==> config.mk <==
export PLATFORM = asap7
export DESIGN_NAME = ram_fifo_ctrl
export DESIGN_NICKNAME = d
export VERILOG_FILES = /design/src/rtl/ram_fifo_pkg.sv /design/src/rtl/ram_fifo_ctrl.sv
export SDC_FILE = /design/constraint.sdc
export NUM_CORES = 1
export LEC_CHECK = 0
export BUFFER_PORTS_ARGS = -buffer_cell BUFx2_ASAP7_75t_R
export CAP_MARGIN = 40
export CORE_AREA = 2 2 9.1 9.3
export CORNER = TC
export CTS_CLUSTER_DIAMETER = 50
export DETAILED_ROUTE_END_ITERATION = 10
export DIE_AREA = 0 0 11.1 11.3
export GPL_TIMING_DRIVEN = 0
export HOLD_SLACK_MARGIN = 3.0
export PLACE_DENSITY = 0.75
export SETUP_SLACK_MARGIN = 2.0
export SYNTH_ARGS = -nofsm -noshare
export SYNTH_HDL_FRONTEND = slang
export SYNTH_SLANG_ARGS = --single-unit
==> constraint.sdc <==
# times in ps, capacitances in fF
create_clock -name clk -period 305 [get_ports clk]
set_input_delay 45.75 -clock clk [delete_from_list [all_inputs] [get_ports clk]]
set_output_delay 45.75 -clock clk [all_outputs]
set_load 1 [all_outputs]
==> src/rtl/ram_fifo_pkg.sv <==
// Shared constants and output-stage state type for the RAM-backed FIFO controller.
package ram_fifo_pkg;

  localparam int ADDR_W_DEF = 4;
  localparam int DATA_W_DEF = 8;
  localparam int DEPTH      = 16;

  typedef enum logic [0:0] {
    OUT_EMPTY = 1'b0,
    OUT_VALID = 1'b1
  } out_state_t;

endpackage

==> src/rtl/ram_fifo_ctrl.sv <==
// FIFO controller around an external dual_port_ram: staged port-A writes, port-B reads into an output register.
// Optional macro RAM_FIFO_CTRL_COUNT_EN adds a registered fill_count output.
module ram_fifo_ctrl
  import ram_fifo_pkg::*;
#(
  parameter int ADDR_W = ADDR_W_DEF,
  parameter int DATA_W = DATA_W_DEF
) (
  input  logic              clk,
  input  logic              rst,
  input  logic              wr_valid,
  input  logic [DATA_W-1:0] wr_data,
  output logic              wr_ready,
  output logic              rd_valid,
  output logic [DATA_W-1:0] rd_data,
  input  logic              rd_ready,
  output logic [ADDR_W-1:0] address_a,
  output logic [DATA_W-1:0] data_in_a,
  output logic              write_enable_a,
  output logic [ADDR_W-1:0] address_b,
  input  logic [DATA_W-1:0] data_out_b
`ifdef RAM_FIFO_CTRL_COUNT_EN
  ,
  output logic [ADDR_W:0]   fill_count
`endif
);

  localparam logic [ADDR_W:0]   CNT_ONE  = (ADDR_W+1)'(1);
  localparam logic [ADDR_W:0]   CNT_FULL = {1'b1, {ADDR_W{1'b0}}};
  localparam logic [ADDR_W-1:0] PTR_ONE  = ADDR_W'(1);

  logic              stage_valid_reg;
  logic [DATA_W-1:0] stage_data_reg;
  logic [ADDR_W-1:0] wr_ptr_reg;
  logic [ADDR_W-1:0] rd_ptr_reg;
  logic [ADDR_W:0]   committed_reg;
  logic [ADDR_W:0]   committed_next;
  logic [ADDR_W:0]   used_next;
  logic              full_reg;
  out_state_t        state_reg;
  out_state_t        state_next;
  logic [DATA_W-1:0] rd_data_reg;
  logic              accept;
  logic              load;

  assign accept = wr_valid && !full_reg;
  // Only words already written to RAM may be loaded; the staged word is not visible on port B yet.
  assign load   = (committed_reg != '0) && ((state_reg == OUT_EMPTY) || rd_ready);

  always_comb begin
    committed_next = committed_reg;
    if (stage_valid_reg && !load) begin
      committed_next = committed_reg + CNT_ONE;
    end else if (!stage_valid_reg && load) begin
      committed_next = committed_reg - CNT_ONE;
    end
  end

  assign used_next = committed_next + {{ADDR_W{1'b0}}, accept};

  always_comb begin
    state_next = state_reg;
    if (load) begin
      state_next = OUT_VALID;
    end else if ((state_reg == OUT_VALID) && rd_ready) begin
      state_next = OUT_EMPTY;
    end
  end

  // full_reg mirrors used == DEPTH, so a load while full frees a slot only from the next cycle.
  always_ff @(posedge clk or posedge rst) begin
    if (rst) begin
      stage_valid_reg <= 1'b0;
      stage_data_reg  <= '0;
      wr_ptr_reg      <= '0;
      rd_ptr_reg      <= '0;
      committed_reg   <= '0;
      full_reg        <= 1'b0;
      state_reg       <= OUT_EMPTY;
      rd_data_reg     <= '0;
    end else begin
      stage_valid_reg <= accept;
      if (accept) begin
        stage_data_reg <= wr_data;
      end
      if (stage_valid_reg) begin
        wr_ptr_reg <= wr_ptr_reg + PTR_ONE;
      end
      if (load) begin
        rd_data_reg <= data_out_b;
        rd_ptr_reg  <= rd_ptr_reg + PTR_ONE;
      end
      committed_reg <= committed_next;
      full_reg      <= (used_next == CNT_FULL);
      state_reg     <= state_next;
    end
  end

  assign wr_ready       = !full_reg;
  assign rd_valid       = (state_reg == OUT_VALID);
  assign rd_data        = rd_data_reg;
  assign address_a      = wr_ptr_reg;
  assign data_in_a      = stage_data_reg;
  assign write_enable_a = stage_valid_reg;
  assign address_b      = rd_ptr_reg;

`ifdef RAM_FIFO_CTRL_COUNT_EN
  logic [ADDR_W:0] fill_count_reg;

  always_ff @(posedge clk or posedge rst) begin
    if (rst) begin
      fill_count_reg <= '0;
    end else begin
      fill_count_reg <= used_next + {{ADDR_W{1'b0}}, (state_next == OUT_VALID)};
    end
  end

  assign fill_count = fill_count_reg;
`endif

endmodule

==> summary.txt, run 1 <==
Max-slew headroom at the worst pin = 0.6697
Number of sinks on the clock net = 32
Share of synthesized area occupied by flip-flops and latches = 0.5272
Sum of routed wire length over all layers = 432 µm
Most common library cell in the layout ignoring fill and taps = BUFx2
Worst min path class = input port to async pin
Cell at the root of the clock tree = BUFx2
Gate count of the mapped netlist = 155
Count of yosys warnings during synthesis = 1
Setup-failing EPs final = 0
HPWL Detailed = 346.2 µm
P&R area growth vs syn = 31.94%
Largest stage delay on the critical path = 64 ps
FF+latch area = 12.13 µm²
CTS buffer count = 5
Top cell type's share of synthesized area = 0.5272
Synthesized-area fraction occupied by ao, oa, aoi and oai cells = 0.1267
Buffers & Inverters on Critical Path = 2
Worst slack, placed = -3.033 ps
Worst path most repeated cell = BUFx6f
Smallest setup slack after layout = 7.479 ps
Post-Syn Area = 23.01 µm²
Count of cell types in the netlist = 28
Result of the run = completed
M4 WL post-DR = 37 µm
# IOs = 47
Final-report max-slew violation count = 0
Number of routed nets with antenna violations = 0
Fraction of the cycle the final worst path needs = 0.9755
Detailed-routing wirelength on M2 = 181 µm
Post-route DRC violation count = 0
Fraction of layout instances using a drive strength above 1 = 0.4486
Clock Latency Late Sink = 50 ps
Routability cong. = 0.5249
Post-CTS clock slew at the launch and capture registers of the worst setup and hold paths = 28 ps
H-tree depth = 2
Worst ir drop on vdd = 0.003040 V
Full die area = 125.4 µm²
Area leader, netlist = DFFASRHQNx1
Timing-limited maximum frequency = 3.361 GHz
Critical path endpoint category = flip-flop
Time the final worst path needs with I/O delays and setup = 297.5 ps
Vias in the first global route = 1429
CP Cell Sequence = BUFx6f -> OR5x1 -> OR4x1 -> OA211x2 -> BUFx6f -> AOI21x1 -> NAND3x1 -> OAI22x1
Setup repair after global routing missed its margin = no
Core Footprint = 49.28 µm²
Vias post-DR = 1579
Number of nets at the end of the flow = 263
Die Span Y = 11.30 µm
Initial Utilization = 0.4669
Crit path from = committed_reg[0]
Data arrival, critical path = 328 ps
Reg-to-reg startpoint = committed_reg[0]
Required time worst endpoint = 335 ps
Leading cell types by total area after synthesis = DFFASRHQNx1, OA21x2, INVx1
GRT Util Overall = 0.04307
TritonCTS clock tree = built
Final sum of negative setup slack = 0 ps
M3 wire length = 186 µm
Mean Syn Cell Area = 0.1484 µm²
Largest delay share family, worst path = simple AND/OR/NAND/NOR gates
Total power density per cell area = 17380 nW/µm²
Count of max-cap constraint violations = 0
Fillers = 292
Worst Tran Pin Value = 105.7 ps
Main combinational cell family by area after synthesis = simple AND/OR/NAND/NOR gates
Detailed Routing Iterations Pass 1 = 2
Post-detailed-route wirelength per cell = 1.464 µm
Buffer levels on the longest clock path = 2
Critical Path Start Type = flip-flop
Number of rows in the core area = 26
Drt initial violations = 13
Number of I/O port buffers = 46
Simple-gate share of the synthesized area = 0.1914
Largest net degree at the start of global routing = 13
Gr ovfl total = 0
Area used by multi-input combinational logic = 8.763 µm²
Hold violation total from the final report = 0
Fraction of the mapped netlist area in adder cells = 0
Slowest CP cell = DFFASRHQNx1
Leakage power = 19.88 nW
Die width = 11.10 µm
Post-synthesis register bit count = 32
Maximum fanout encountered on the critical timing path = 9
Xor and xnor fraction of the mapped netlist area = 0.06274
Top library cells by usage in the layout, fill and taps aside = BUFx2, INVx1, DFFASRHQNx1, TIEHIx1, OA21x2
Type of the setup path with the least slack = flip-flop to flip-flop
Mean number of vias per cell = 5.353
Wire length of the first global-routing pass = 686 µm
Total inserted antenna cells = 0
Fin Clk Skew = 4.181 ps
-- cell usage after synthesis --
cell         count
OA21x2          17
NOR2x1           4
AND2x2           4
AOI21x1          2
BUFx2            4
AO22x1           1
NAND3x1          2
OR3x1            5
AND3x1           2
OR2x2           12
INVx1           32
OA211x2          1
BUFx3            1
DFFASRHQNx1     32
OR5x1            1
AO32x1           1
AND4x2           2
BUFx6f           2
OAI22x1          1
AND5x1           1
AO21x1           1
XNOR2x2          8
TIEHIx1          1
OAI21x1          3
NAND2x1         12
OR4x1            1
XOR2x2           1
AND4x1           1
-- cell type report --
class | count | share of cell area
Buffer | 6 | 0.01969
Multi-Input combinational cell | 83 | 0.2887
Timing Repair Buffer | 51 | 0.1287
Sequential cell | 32 | 0.3996
Tie cell | 32 | 0.04611
Tap cell | 52 | 0.04995
Clock buffer | 7 | 0.02113
Inverter | 32 | 0.04611
-- cell families after synthesis --
group	Yosys count
compound gates	27
xor+xnor	9
buf+inv	39
flops	32
other cells	1
simple gates	47
-- power breakdown --
group / switching (mW) / leakage (nW) / internal (mW) / total [mW]
combinational: 0.111 / 13.3 / 0.134 / 0.244
sequential: 0.0313 / 5.82 / 0.180 / 0.211
clock: 0.0381 / 0.716 / 0.0335 / 0.0717
total: 0.180 / 19.9 / 0.348 / 0.527
-- per-stage QoR --
stage | instances | hold slack, ps | util | area [µm²] | power (mW)
after floorplan | 186 | 56.42 | - | 24.36 | 0.3932
after global placement | 284 | 69.87 | 0.5932 | 29.23 | 0.4518
after detailed placement | 286 | 70.49 | 0.5991 | 29.52 | 0.4548
after CTS | 295 | 11.75 | 0.6157 | 30.34 | 0.5301
after global routing | 295 | 9.569 | 0.6160 | 30.36 | 0.5488
final | 295 | 13.65 | 0.6160 | 30.36 | 0.5275
-- per-layer routing --
layer / part of all wire / GRT usage
M2: 0.42 / 0.09231
M3: 0.43 / 0.07683
M4: 0.086 / 0.01988
M5: 0.063 / 0.02351
M6: 0 / 0
M7: 0 / 0
-- repair_timing --
action	CTS	global route
gates resized for setup	0	0
setup endpoints to repair	2	2
cloned	0	0
pin swaps	1	0
hold buffers	0	0
setup buffers	2	1
-- path summary, 6_finish.rpt --
| path | end | cells after the start | slack, ps |
|---|---|---|---|
| hold reg to reg | rd_data[1] | 2 | 69 |
| min in group clk | rd_data[2] | 2 | 14 |
| setup / recovery | full_reg | 8 | 7 |
| hold / removal | address_b[3] | 2 | 14 |
| setup reg to reg | full_reg | 8 | 7 |
| max in group asynchronous | address_a[0] | 4 | 195 |
No activity file was read; power rests on OpenSTA's default activity.
==> run 2: changes to the inputs <==
PLACE_DENSITY = default   (was 0.75)
PLACE_DENSITY_LB_ADDON = 0.25   (was default)
==> run 2 against run 1 <==
  * Via count decreased by 1.0%
  * Wire length fell by 0.93%
  * Critical path type unchanged
  * Register-to-register slack is essentially flat
  * Critical path depth down 2
  * Non-clock buffer count is 2 higher
  * First-iteration DRC count increased to 3.3 times the previous value
  * Largest power group unchanged
==> summary.txt, run 2 (synthesis results as in run 1) <==
Largest stage delay on the critical path = 82 ps
Worst R2R End = address_b[3]
Die Span Y = 11.30 µm
Wire length of the first global-routing pass = 698 µm
Worst Tran Pin Value = 66.85 ps
Worst path most repeated cell = OR2x2
Number of sinks on the clock net = 32
Core Footprint = 49.28 µm²
Worst ir drop on vdd = 0.003401 V
Fraction of the cycle the final worst path needs = 0.9735
M3 wire length = 197 µm
Critical Path Start Type = flip-flop
Cell at the root of the clock tree = BUFx2
Critical path endpoint category = flip-flop
Post-CTS clock slew at the launch and capture registers of the worst setup and hold paths = 28 ps
CP Cell Sequence = AND5x1 -> OR2x2 -> BUFx2 -> OR3x1 -> OR2x2 -> XNOR2x2
Area used by multi-input combinational logic = 8.763 µm²
Routability cong. = 0.5324
Worst min path class = input port to async pin
P&R area growth vs syn = 33.14%
Net Sw Frac = 0.3366
Mean number of vias per cell = 5.263
Net Switching = 179.3 µW
Number of cells on the worst reg-to-reg path = 6
Fin Clk Skew = 3.923 ps
TritonCTS clock tree = built
Setup-failing EPs final = 0
Maximum fanout encountered on the critical timing path = 10
M4 WL post-DR = 28 µm
Reg-to-reg startpoint = committed_reg[4]
Endpoint of the most critical setup path = address_b[3]
Fraction of layout instances using a drive strength above 1 = 0.4531
Cell count after placement = 286
Sum of routed wire length over all layers = 428 µm
Timing-limited maximum frequency = 3.368 GHz
Number of nets at the end of the flow = 265
Drt initial violations = 43
H-tree depth = 2
Full die area = 125.4 µm²
Final-report max-slew violation count = 0
Gr ovfl total = 0
GRT Util Overall = 0.04352
Number of routed nets with antenna violations = 0
Slowest CP cell = DFFASRHQNx1
Leakage power = 20.22 nW
Max-slew headroom at the worst pin = 0.7911
Vias in the first global route = 1497
Number of rows in the core area = 26
Largest net degree at the start of global routing = 17
Clock Latency Late Sink = 49 ps
# IOs = 47
CTS buffer count = 5
Vias post-DR = 1563
Worst Hold Margin = 14.15 ps
Detailed Routing Iterations Pass 1 = 2
Number of gates resized after CTS = 0
Top library cells by usage in the layout, fill and taps aside = BUFx2, INVx1, DFFASRHQNx1, TIEHIx1, OA21x2
Setup repair after global routing missed its margin = no
Buffer levels on the longest clock path = 2
Result of the run = completed
Most common library cell in the layout ignoring fill and taps = BUFx2
Non-Filler Instances = 297
Type of the setup path with the least slack = flip-flop to flip-flop
Clk network pwr share = 0.144
Total inserted antenna cells = 0
Die width = 11.10 µm
Initial Utilization = 0.4669
Buffers & Inverters on Critical Path = 1
Count of max-cap constraint violations = 0
FF+latch area = 12.13 µm²
Fraction of the core area covered by cells at the end of the flow = 0.6216
Largest delay share family, worst path = simple AND/OR/NAND/NOR gates
Number of I/O port buffers = 46
Logic depth of the worst path, buffers included = 6
HPWL Detailed = 347.9 µm
Gate power share = 0.463
Data arrival, critical path = 330 ps
Final sum of negative setup slack = 0 ps
Required time worst endpoint = 338 ps
Post-detailed-route wirelength per cell = 1.441 µm
Reg2Reg Setup Slack = 8 ps
Internal power summed over all cells = 353.4 µW
Total power density per cell area = 17390 nW/µm²
Time the final worst path needs with I/O delays and setup = 296.9 ps
Fraction of power consumed by sequential logic = 0.393
Crit path from = committed_reg[4]
Detailed-routing wirelength on M2 = 160 µm
Fillers = 292
Post-route DRC violation count = 0
Hold violation total from the final report = 0
run 2: how the worst min path moves through the flow:
stage | from | to | slack (ps) | cells after the start
6_report | rst | address_b[3] | 14 | 3
5_1_grt | data_out_b[1] | rd_data[1] | 10 | 2
4_1_cts | data_out_b[1] | rd_data[1] | 13 | 2
3_5_place_dp | rst | address_b[3] | 56 | 2
3_3_place_gp | rd_data[2] | rd_data[2] | 70 | 2
2_1_floorplan | data_out_b[0] | rd_data[0] | 56 | 1
run 2: what timing repair did:
| action | CTS | global route |
|---|---|---|
| setup endpoints to repair | 2 | 1 |
| setup buffers | 2 | 1 |
| endpoints found under the hold margin | 3 | 0 |
| gates cloned | 0 | 0 |
| pin swaps | 0 | 1 |
| hold buffers | 1 | 0 |
run 2: power by group through the flow:
stage / clock, mW / sequential [mW] / combinational [mW]
after floorplan: 0 / 0.215 / 0.178
after global placement: 0 / 0.218 / 0.233
after detailed placement: 0 / 0.219 / 0.236
after CTS: 0.0782 / 0.210 / 0.249
after global routing: 0.0822 / 0.212 / 0.261
final: 0.0766 / 0.209 / 0.247
run 2: worst reg2reg max path, stage by stage (launching register included):
cell	delay, ps
DFFASRHQNx1	82
AND5x1	41
OR2x2	27
BUFx2	34
OR3x1	43
OR2x2	27
XNOR2x2	28
run 2: area by class of cell:
class	instances	share of cell area
Timing Repair Buffer	52	0.1318
Tap cell	52	0.04950
Inverter	32	0.04569
Buffer	7	0.02189
Multi-Input combinational cell	83	0.2861
Clock buffer	7	0.02332
Sequential cell	32	0.3960
Tie cell	32	0.04569
run 2: per-layer routing:
metal / vias to the layer above / share of wire / GRT usage
M7: - / 0 / 0
M6: 0 / 0 / 0
M5: 0 / 0.10 / 0.02586
M4: 37 / 0.065 / 0.01796
M3: 77 / 0.46 / 0.08130
M2: 823 / 0.37 / 0.08915
M1: 626 / - / -
run 2: through the flow:
step	total power, mW	area [µm²]	setup WS (ps)
floorplan	0.3932	24.36	6.446
global placement	0.4519	29.23	-4.408
detailed placement	0.4552	29.58	-3.645
CTS	0.5366	30.55	5.964
global route	0.5553	30.63	1.917
finish	0.5327	30.63	8.069
